File: src/rtl/intc_pkg.sv
// Shared constants for the interrupt controller: register map, FSM states, default source count.
package intc_pkg;
  localparam int NSRC_DEF = 6;
  localparam int ID_W     = 3;

  localparam logic [1:0] ADDR_MASK = 2'd0;
  localparam logic [1:0] ADDR_PEND = 2'd1;
  localparam logic [1:0] ADDR_VEC  = 2'd2;
  localparam logic [1:0] ADDR_MODE = 2'd3;

  typedef enum logic [1:0] {
    ST_IDLE    = 2'd0,
    ST_ASSERT  = 2'd1,
    ST_SERVICE = 2'd2
  } state_t;
endpackage

File: src/rtl/intc_prio_enc.sv
// Winner selection: first set request found when scanning upward from start, wrapping at NSRC.
module intc_prio_enc
  import intc_pkg::*;
#(
  parameter int NSRC = NSRC_DEF
) (
  input  logic [NSRC-1:0] req,
  input  logic [ID_W-1:0] start,
  output logic [ID_W-1:0] id,
  output logic            valid
);

  int idx;

  // Scan from the far end so the candidate closest to start is written last and wins.
  always_comb begin
    id    = '0;
    valid = 1'b0;
    idx   = 0;
    for (int i = NSRC - 1; i >= 0; i--) begin
      idx = int'(start) + i;
      if (idx >= NSRC) idx = idx - NSRC;
      if (req[idx]) begin
        id    = ID_W'(idx);
        valid = 1'b1;
      end
    end
  end

endmodule

File: src/rtl/int_ctrl.sv
// MIPS-style interrupt controller: MASK/PEND/VEC/MODE registers and an IDLE/ASSERT/SERVICE handshake.
// Define INTC_ROTATE_PRIORITY_EN for round-robin priority; default build uses fixed lowest-index priority.
module int_ctrl
  import intc_pkg::*;
#(
  parameter int NSRC = NSRC_DEF
) (
  input  logic            clk,
  input  logic            reset,
  input  logic [NSRC-1:0] irq_i,
  input  logic [3:2]      ADD_I,
  input  logic            WE_I,
  input  logic            RE_I,
  input  logic [31:0]     DAT_I,
  output logic [31:0]     DAT_O,
  output logic            IRQ_O
);

  logic [NSRC-1:0] mask, mode, pend, irq_q, irq_d;
  logic [NSRC-1:0] rise, pend_clr, eoi_clr;
  logic [ID_W-1:0] id_q, win_id, start;
  logic            win_vld, irq_o_q;
  logic            wr_mask, wr_pend, wr_mode, eoi, vec_rd;
  state_t          state, state_nxt;
  logic            unused_dat;

  assign unused_dat = ^DAT_I[31:NSRC];

  assign wr_mask = WE_I && (ADD_I == ADDR_MASK);
  assign wr_pend = WE_I && (ADD_I == ADDR_PEND);
  assign wr_mode = WE_I && (ADD_I == ADDR_MODE);
  assign eoi     = WE_I && (ADD_I == ADDR_VEC) && (state == ST_SERVICE);
  assign vec_rd  = RE_I && (ADD_I == ADDR_VEC);

  assign rise     = irq_q & ~irq_d;
  assign eoi_clr  = eoi ? (NSRC'(1) << id_q) : '0;
  assign pend_clr = (wr_pend ? DAT_I[NSRC-1:0] : '0) | eoi_clr;

`ifdef INTC_ROTATE_PRIORITY_EN
  logic [ID_W-1:0] rr_ptr;

  always_ff @(posedge clk) begin
    if (reset)    rr_ptr <= '0;
    else if (eoi) rr_ptr <= (id_q == ID_W'(NSRC - 1)) ? '0 : id_q + 1'b1;
  end

  assign start = rr_ptr;
`else
  assign start = '0;
`endif

  intc_prio_enc #(.NSRC(NSRC)) u_prio (
    .req   (pend & mask),
    .start (start),
    .id    (win_id),
    .valid (win_vld)
  );

  // Input sync, edge detect history, and register file
  always_ff @(posedge clk) begin
    if (reset) begin
      irq_q <= '0;
      irq_d <= '0;
      mask  <= '0;
      mode  <= '0;
      pend  <= '0;
    end else begin
      irq_q <= irq_i;
      irq_d <= irq_q;
      if (wr_mask) mask <= DAT_I[NSRC-1:0];
      if (wr_mode) mode <= DAT_I[NSRC-1:0];
      // A new edge wins over a same-cycle clear; level sources simply mirror irq_q.
      pend <= (mode & ((pend & ~pend_clr) | rise)) | (~mode & irq_q);
    end
  end

  always_ff @(posedge clk) begin
    if (reset) begin
      state   <= ST_IDLE;
      id_q    <= '0;
      irq_o_q <= 1'b0;
    end else begin
      state   <= state_nxt;
      irq_o_q <= (state_nxt == ST_ASSERT);
      if (state == ST_IDLE && win_vld) id_q <= win_id;
    end
  end

  always_comb begin
    state_nxt = state;
    case (state)
      ST_IDLE:    if (win_vld) state_nxt = ST_ASSERT;
      ST_ASSERT: begin
        if (!(pend[id_q] && mask[id_q])) state_nxt = ST_IDLE;
        else if (vec_rd)                 state_nxt = ST_SERVICE;
      end
      ST_SERVICE: if (eoi) state_nxt = ST_IDLE;
      default:    state_nxt = ST_IDLE;
    endcase
  end

  always_comb begin
    DAT_O = '0;
    case (ADD_I)
      ADDR_MASK: DAT_O[NSRC-1:0] = mask;
      ADDR_PEND: DAT_O[NSRC-1:0] = pend;
      ADDR_VEC: begin
        if (state != ST_IDLE) begin
          DAT_O[31]       = 1'b1;
          DAT_O[ID_W-1:0] = id_q;
        end
      end
      ADDR_MODE: DAT_O[NSRC-1:0] = mode;
      default:   DAT_O = '0;
    endcase
  end

  assign IRQ_O = irq_o_q;

endmodule

File: config.mk
export PLATFORM = asap7
export DESIGN_NAME = int_ctrl
export DESIGN_NICKNAME = d
export VERILOG_FILES = /design/src/rtl/intc_pkg.sv /design/src/rtl/intc_prio_enc.sv /design/src/rtl/int_ctrl.sv
export SDC_FILE = /design/constraint.sdc
export NUM_CORES = 1
export LEC_CHECK = 0
export BUFFER_PORTS_ARGS = -buffer_cell BUFx2_ASAP7_75t_R
export CELL_PAD_IN_SITES_DETAIL_PLACEMENT = 0
export CELL_PAD_IN_SITES_GLOBAL_PLACEMENT = 1
export CORE_MARGIN = 0.75
export CORE_UTILIZATION = 35
export CORNER = BC
export DETAILED_ROUTE_END_ITERATION = 10
export GPL_TIMING_DRIVEN = 0
export PLACE_DENSITY_LB_ADDON = 0.1
export SLEW_MARGIN = 30
export SYNTH_ARGS = -nofsm -noshare
export SYNTH_HDL_FRONTEND = slang
export SYNTH_SLANG_ARGS = --single-unit
File: constraint.sdc
# times in ps, capacitances in fF
create_clock -name clk -period 130 [get_ports clk]
set_input_delay 6.5 -clock clk [delete_from_list [all_inputs] [get_ports clk]]
set_output_delay 6.5 -clock clk [all_outputs]
set_load 3 [all_outputs]
==> metrics.md, run 1 <==
| Metric | Value |
|---|---|
| Vias per Instance | `5.796` |
| Final Instance Count excl. Fillers | `388` |
| Synth Area per Inst | `~0.12 µm²` |
| Worst Path Max Fanout | `4` |
| Period utilization | `128.7%` |
| Clock Skew | `2.760 ps` |
| Worst R2R Path Depth | `5` |
| CP max-delay cell | `DFFHQNx2` |
| Reg clk slew, reported paths | `between 20 and 25 ps` |
| M3 WL post-DR | `slightly above 300 µm` |
| WL/cell | `approximately 1.6 µm` |
| Initial Util | `~36%` |
| All-layer global routing usage | `under 10%` |
| First-pass GRT wire length | `about 940 µm` |
| FF-to-FF setup slack | `-25 ps` |
| Wl on M2 | `about 240 µm` |
| Worst min path class | `input port to register` |
| Mapped cell area | `around 28 µm²` |
| Final Setup Violations | `19` |
| Peak supply drop | `between 5000 and 6000 µV` |
| Top cells by count, synth | `35 x DFFHQNx1, 29 x BUFx2, 18 x OA211x2` |
| Adder-cell share of the synthesized area | `0%` |
| H-tree Lvls | `2` |
| FF-to-FF End | `id_q[0]` |
| CP endpoint | `DAT_O[0]` |
| Most common cell in the netlist | `DFFHQNx1` |
| Crit path cell chain | `NAND2x2 > AND3x4 > AO221x1 > BUFx3` |
| Worst setup margin | `-37.37 ps` |
| Largest family of logic cells by synthesized area | `simple AND/OR/NAND/NOR gates` |
| Sw frac | `28.56%` |
| N_diodes | `0` |
| Fin util | `48.53%` |
| Crit path DAT | `approximately 160 ps` |
| Clk sink count | `35` |
| Yosys Warn Count | `1` |
| Compound-gate portion of the synthesized area | `24.17%` |
| Drt pass-1 iters | `3` |
| Syn Inst Count | `223` |
| Top FF cell, synth | `DFFHQNx1` |
| Status | `finished with violations` |
| Grt ovf | `0` |
| Largest net degree at the start of global routing | `11` |
| Final HPWL DP | `~450 µm` |
| RR Startpoint | `pend[2]` |
| Ports | `between 70 and 80` |
| Hold_ws | `about 1.1 ps` |
| CTS buffer count | `5` |
| Cell Int Power | `just over 600 µW` |
| MaxCap Viol Count | `0` |
| Worst setup EP type | `primary output` |
| Worst setup path start | `state[1]` |
| Pins Over Slew Limit | `0` |
| Hold Vio Cnt, Final | `0` |
| GP Congestion | `~0.55` |
| Post-route DRC | `0` |
| Post-synthesis simple-gate area fraction | `24.17%` |
| Dpl cells | `334` |
| Power Density | `23,280 nW/µm²` |
| Vias | `approximately 2.2k` |
| Min Clock Period, post-route | `167.4 ps` |
| Bufs on Longest Clock Path | `2` |
| CP Buf/Inv Count | `1` |
| Worst Max-Slew Pin Slew | `about 49 ps` |
| Distinct cell type count after synthesis | `34` |
| Crit start category | `register` |
| CP max stage delay | `50 ps` |
| Die Height | `10.40 µm` |
| CTS tree | `built` |
| Num rows | `32` |
| P&R area growth vs syn | `33.84%` |
| Port buffer count | `23` |
| Finished Cell Area | `between 30 and 40 µm²` |
| Final Routed Wirelength | `610 µm` |
| Core Region | `approximately 77 µm²` |
| Fmax | `5.975 GHz` |
| Antenna viol nets, final | `0` |
| Comb power frac | `between 20% and 30%` |
| Number of synthesized register bits | `35` |
| Setup Crit Path Kind | `register to primary output` |
| Top cell type's share of synthesized area | `between 30% and 40%` |
| Placed Area | `around 32 µm²` |
| Seq/Total Area, Yosys | `between 30% and 40%` |
| Post-synthesis xor/xnor area fraction | `0%` |
| Largest cells by area after synthesis | `DFFHQNx1 37%, BUFx2 7.6%, OA211x2 7.6%` |
| Reg power frac | `about half` |
| Die Wd | `around 10 µm` |
| Failing checks | `setup timing` |
| Synth area leader | `DFFHQNx1` |
| Static Leak | `roughly 0.025 µW` |
| Number of DRC markers in iteration 0 | `55` |
| M4 Wirelength | `between 40 and 50 µm` |
| Max transition margin | `84.80%` |
| Die Area | `108.2 µm²` |
| Clk pwr share | `between 20% and 30%` |
| Async SR Flop Fraction | `0%` |
| RSZ-0062 raised after global routing | `yes` |
| Layout net count | `approximately 370` |
| NetSw | `246.9 µW` |
| Min-delay src | `DAT_I[4]` |
| Top delay family on crit path | `flip-flops` |
| Share of post-route cells with drive strength above 1 | `a little over half` |
| Critical Path RT | `approximately 120 ps` |
| Root buffer cell | `BUFx2` |
| Worst-Skew Late Latency | `about 38 ps` |
| Vias in the first global route | `a little over 2k` |
| Crit. path cell count | `4` |
-- repair_timing --
item / CTS / global route
resized for setup: 17 / 1
setup endpoints to repair: 17 / 19
hold buffers: 22 / 5
setup buffers: 14 / 6
pin swaps: 13 / 6
hold endpoints to repair: 26 / 5
-- worst min-delay path by stage --
stage | end | slack, ps | cells after the start
floorplan | irq_q[0] | 9 | 1
global placement | irq_q[1] | 20 | 2
detailed placement | irq_q[4] | 20 | 2
CTS | irq_q[0] | 0.08 | 4
global route | mode[4] | 0.02 | 3
finish | mode[4] | 1 | 3
-- sequential cells by signal, indices dropped and copies added, names as in the netlist --
signal	flops
IRQ_O	1
mask	6
irq_d	6
id_q	3
mode	6
pend	6
irq_q	6
state	1
-- final cells by class --
type                       instances  area (µm²)
fill                             447       39.38
tap                               64       1.866
clock buffer                       8      0.6707
tie                               25       1.094
buffer                            37       3.047
timing repair buffer              69       5.511
multi-input combinational        129       13.53
sequential                        35       10.25
inverter                          21       1.166
-- worst register-to-register path, stage by stage, from the launching register on --
cell and delay (ps):
DFFHQNx1 51, OA22x2 27, AND3x1 20, NOR2x1 12, OA211x2 29, OA21x2 17
-- kinds of logic (layout without fill, tap and decap cells) --
family	after synthesis	in the layout
and+or+nand+nor	71	71
DFF	35	35
buffers and inverters	58	135
other	1	25
AOI/OAI and AO/OA	58	58
-- power by group through the flow --
stage               Sequential, µW  Combinational [µW]  Clock, µW
CTS                            438                 183        243
global placement               456                 155          0
detailed placement             456                 155          0
global route                   439                 197        252
finish                         438                 188        238
floorplan                      454                 125          0
-- through the flow --
stage,TNS [ps],total power [µW],setup slack (ps)
5_1_grt,-467.0,888.1,-44.09
3_5_place_dp,-200.2,610.7,-28.33
2_1_floorplan,-91.16,578.6,-19.29
3_3_place_gp,-201.2,611.2,-28.72
4_1_cts,-375.7,863.9,-38.63
6_report,-371.0,864.7,-37.37
-- metal layers --
layer / share of wire (%) / vias to the layer above / track usage (%)
M1: - / 922 / -
M2: 40 / 1171 / 14.81
M3: 50 / 116 / 14.46
M4: 6.7 / 40 / 2.293
M5: 3.8 / 0 / 1.928
M6: 0 / 0 / 0
M7: 0 / - / 0
-- layout by cell type (no fill, tap or decap), types with 4 or more instances in the layout --
master,n
AND3x1,7
AND2x2,10
DFFHQNx1,32
NAND2x1,17
BUFx2,77
TIELOx1,25
OR3x1,12
BUFx6f,5
OAI21x1,4
AO21x1,11
OA211x2,18
OA21x2,4
INVx1,13
BUFx3,29
OA22x2,4
NOR2x1,14
No activity file was read; power rests on OpenSTA's default activity.
==> run 2, diff against run 1 <==
--- a/config.mk
+++ b/config.mk
@@ -18,3 +18,4 @@
 export SYNTH_ARGS = -nofsm -noshare
 export SYNTH_HDL_FRONTEND = slang
 export SYNTH_SLANG_ARGS = --single-unit
+export TNS_END_PERCENT = 20
==> metrics.md, run 2 (synthesis results as in run 1) <==
| Metric | Value |
|---|---|
| Status | `finished with violations` |
| Failing checks | `setup timing` |
| Clk sink count | `35 (unchanged)` |
| Most frequent cells in the layout | `83 x BUFx2, 29 x DFFHQNx1, 25 x TIELOx1` |
| Worst setup path start | `state[1]` |
| Peak supply drop | `5341 µV (+0.75%)` |
| FF-to-FF setup slack | `-26 ps (about the same)` |
| Final Routed Wirelength | `607 µm (-0.49%)` |
| Fill cell count | `422 (-5.6%)` |
| Worst setup EP type | `primary output` |
| Hold_ws | `2.784 ps (+1.669 ps)` |
| Die Area | `108.2 µm² (unchanged)` |
| Final HPWL DP | `452.7 µm (+0.20%)` |
| Setup Crit Path Kind | `register to primary output` |
| WL/cell | `1.589 µm (+1.1%)` |
| Min Clock Period, post-route | `170.6 ps (+3.219 ps)` |
| Max transition margin | `85.04% (+0.24 points)` |
| Drt pass-1 iters | `3 (unchanged)` |
| Static Leak | `0.02325 µW (-5.3%)` |
| Commonest non-fill, non-tap cell in the layout | `BUFx2` |
| WHS Endpoint | `state[1]` |
| Pins Over Slew Limit | `0 (unchanged)` |
| Worst Max-Slew Pin Slew | `47.86 ps (-0.7750 ps)` |
| Die Height | `10.40 µm (unchanged)` |
| Placed Area | `32.43 µm² (about the same)` |
| Bufs on Longest Clock Path | `2 (unchanged)` |
| Initial Util | `36.26% (unchanged)` |
| Largest net degree at the start of global routing | `14 (+3)` |
| Wl on M2 | `254 µm (+5.0%)` |
| Share of post-route cells with drive strength above 1 | `53.46% (+0.064 points)` |
| Worst min path class | `input port to register` |
| Ports | `77 (unchanged)` |
| RSZ-0062 raised after global routing | `yes` |
| Vias in the first global route | `2,173 (+5.7%)` |
| P&R area growth vs syn | `31.74%` |
| Crit start category | `register` |
| Hold Vio Cnt, Final | `0 (unchanged)` |
| Number of DRC markers in iteration 0 | `61 (+11%)` |
| Worst Path Max Fanout | `4 (unchanged)` |
| Final Setup Violations | `18 (-1)` |
| CTS tree | `built` |
| Min-delay src | `ADD_I[2]` |
| Vias per Instance | `5.851 (+0.94%)` |
| MaxCap Viol Count | `0 (unchanged)` |
| RR Startpoint | `pend[3]` |
| H-tree Lvls | `2 (unchanged)` |
| Vias | `2,235 (-0.62%)` |
| Period utilization | `131.2% (+2.5 points)` |
| Worst hold path depth | `4 (+1)` |
| FF-to-FF End | `id_q[0]` |
| Root buffer cell | `BUFx2` |
| Fmax | `5.862 GHz (-1.9%)` |
| Layout net count | `361 (-1.6%)` |
| Core Region | `76.52 µm² (unchanged)` |
| M4 Wirelength | `36 µm (-12%)` |
| Worst R2R Path Depth | `5 (unchanged)` |
| M3 WL post-DR | `291 µm (-3.6%)` |
| Antenna viol nets, final | `0 (unchanged)` |
| Crit path DAT | `164 ps (+3 ps)` |
| Clock Skew | `4.385 ps (+1.625 ps)` |
| All-layer global routing usage | `7.135% (+0.21 points)` |
| Worst-Skew Late Latency | `41 ps (+3 ps)` |
| Num rows | `32 (unchanged)` |
| Post-route DRC | `0 (unchanged)` |
| Power Density | `23,730 nW/µm² (+1.9%)` |
| N_diodes | `0 (unchanged)` |
| First-pass GRT wire length | `974 µm (+3.6%)` |
| Reg clk slew, reported paths | `29 ps (+4 ps)` |
| Finished Cell Area | `36.55 µm² (-1.6%)` |
| CTS buffer count | `5 (unchanged)` |
| Port buffer count | `23 (unchanged)` |
| Worst setup margin | `-40.59 ps (-3.220 ps)` |
| Grt ovf | `0 (unchanged)` |
| GP Congestion | `0.5855 (+7.2%)` |
| Critical Path RT | `124 ps (about the same)` |
| Die Wd | `10.40 µm (unchanged)` |
## run 2: cell count changes in the layout (fill, tap and decap cells not counted), sizes merged
cell,change
INV,+3
BUF,-9
## run 2: where the power goes
part	total (µW)	internal, µW	switching, µW	leakage [µW]
Clock	240	71.4	169	0.000446
Combinational	187	96.1	90.8	0.0169
Sequential	440	424	16.3	0.00595
## run 2: worst max path at each step
stage,endpoint,slack [ps],depth (start not counted)
after floorplan,id_q[0],-19,5
after global placement,id_q[0],-30,5
after detailed placement,id_q[0],-29,5
after CTS,DAT_O[1],-41,4
after global routing,DAT_O[1],-47,4
final,DAT_O[1],-41,4
## run 2: stage by stage
step	setup WS [ps]	instances	power, µW	utilization (%)	TNS (ps)
after floorplan	-19.29	247	578.5	-	-112.4
after global placement	-30.32	334	611.3	42.38	-219.7
after detailed placement	-29.10	334	611.2	42.38	-220.5
after CTS	-41.18	382	869.9	47.73	-412.4
after global routing	-46.97	382	893.5	47.77	-491.9
final	-40.59	382	867.3	47.77	-408.6
## run 2: layer usage
| metal | up-vias | share of wire, % | track usage [%] |
|---|---|---|---|
| M6 | 0 | 0 | 0 |
| M7 | - | 0 | 0 |
| M4 | 40 | 5.9 | 2.256 |
| M5 | 0 | 4.0 | 2.467 |
| M1 | 910 | - | - |
| M3 | 118 | 48 | 14.27 |
| M2 | 1167 | 42 | 15.68 |
## run 2: critical path, stage by stage, from the launching register on
cell	delay (ps)
DFFHQNx2	51
NAND2x2	11
AND3x4	22
AO221x1	23
BUFx3	15
## run 2: cell type report
class / instances / area [µm²] / share of cell area, %
clock inverters: 3 / 0.2916 / 0.7978
clock buffers: 5 / 0.3645 / 0.9972
plain buffers: 37 / 3.047 / 8.337
multi-input cells: 129 / 13.53 / 37.02
flip-flops and latches: 35 / 10.29 / 28.16
inverters: 21 / 1.152 / 3.151
well taps: 64 / 1.866 / 5.106
repair buffers: 63 / 4.913 / 13.44
tie cells: 25 / 1.094 / 2.992
## run 2: timing repair
| item | 4_1_cts | 5_1_grt |
|---|---|---|
| endpoints found under the hold margin | 26 | 0 |
| setup endpoints to repair | 18 | 19 |
| pin swaps | 12 | 0 |
| setup buffers | 7 | 0 |
| hold buffers | 33 | 0 |
| gates resized for setup | 18 | 2 |
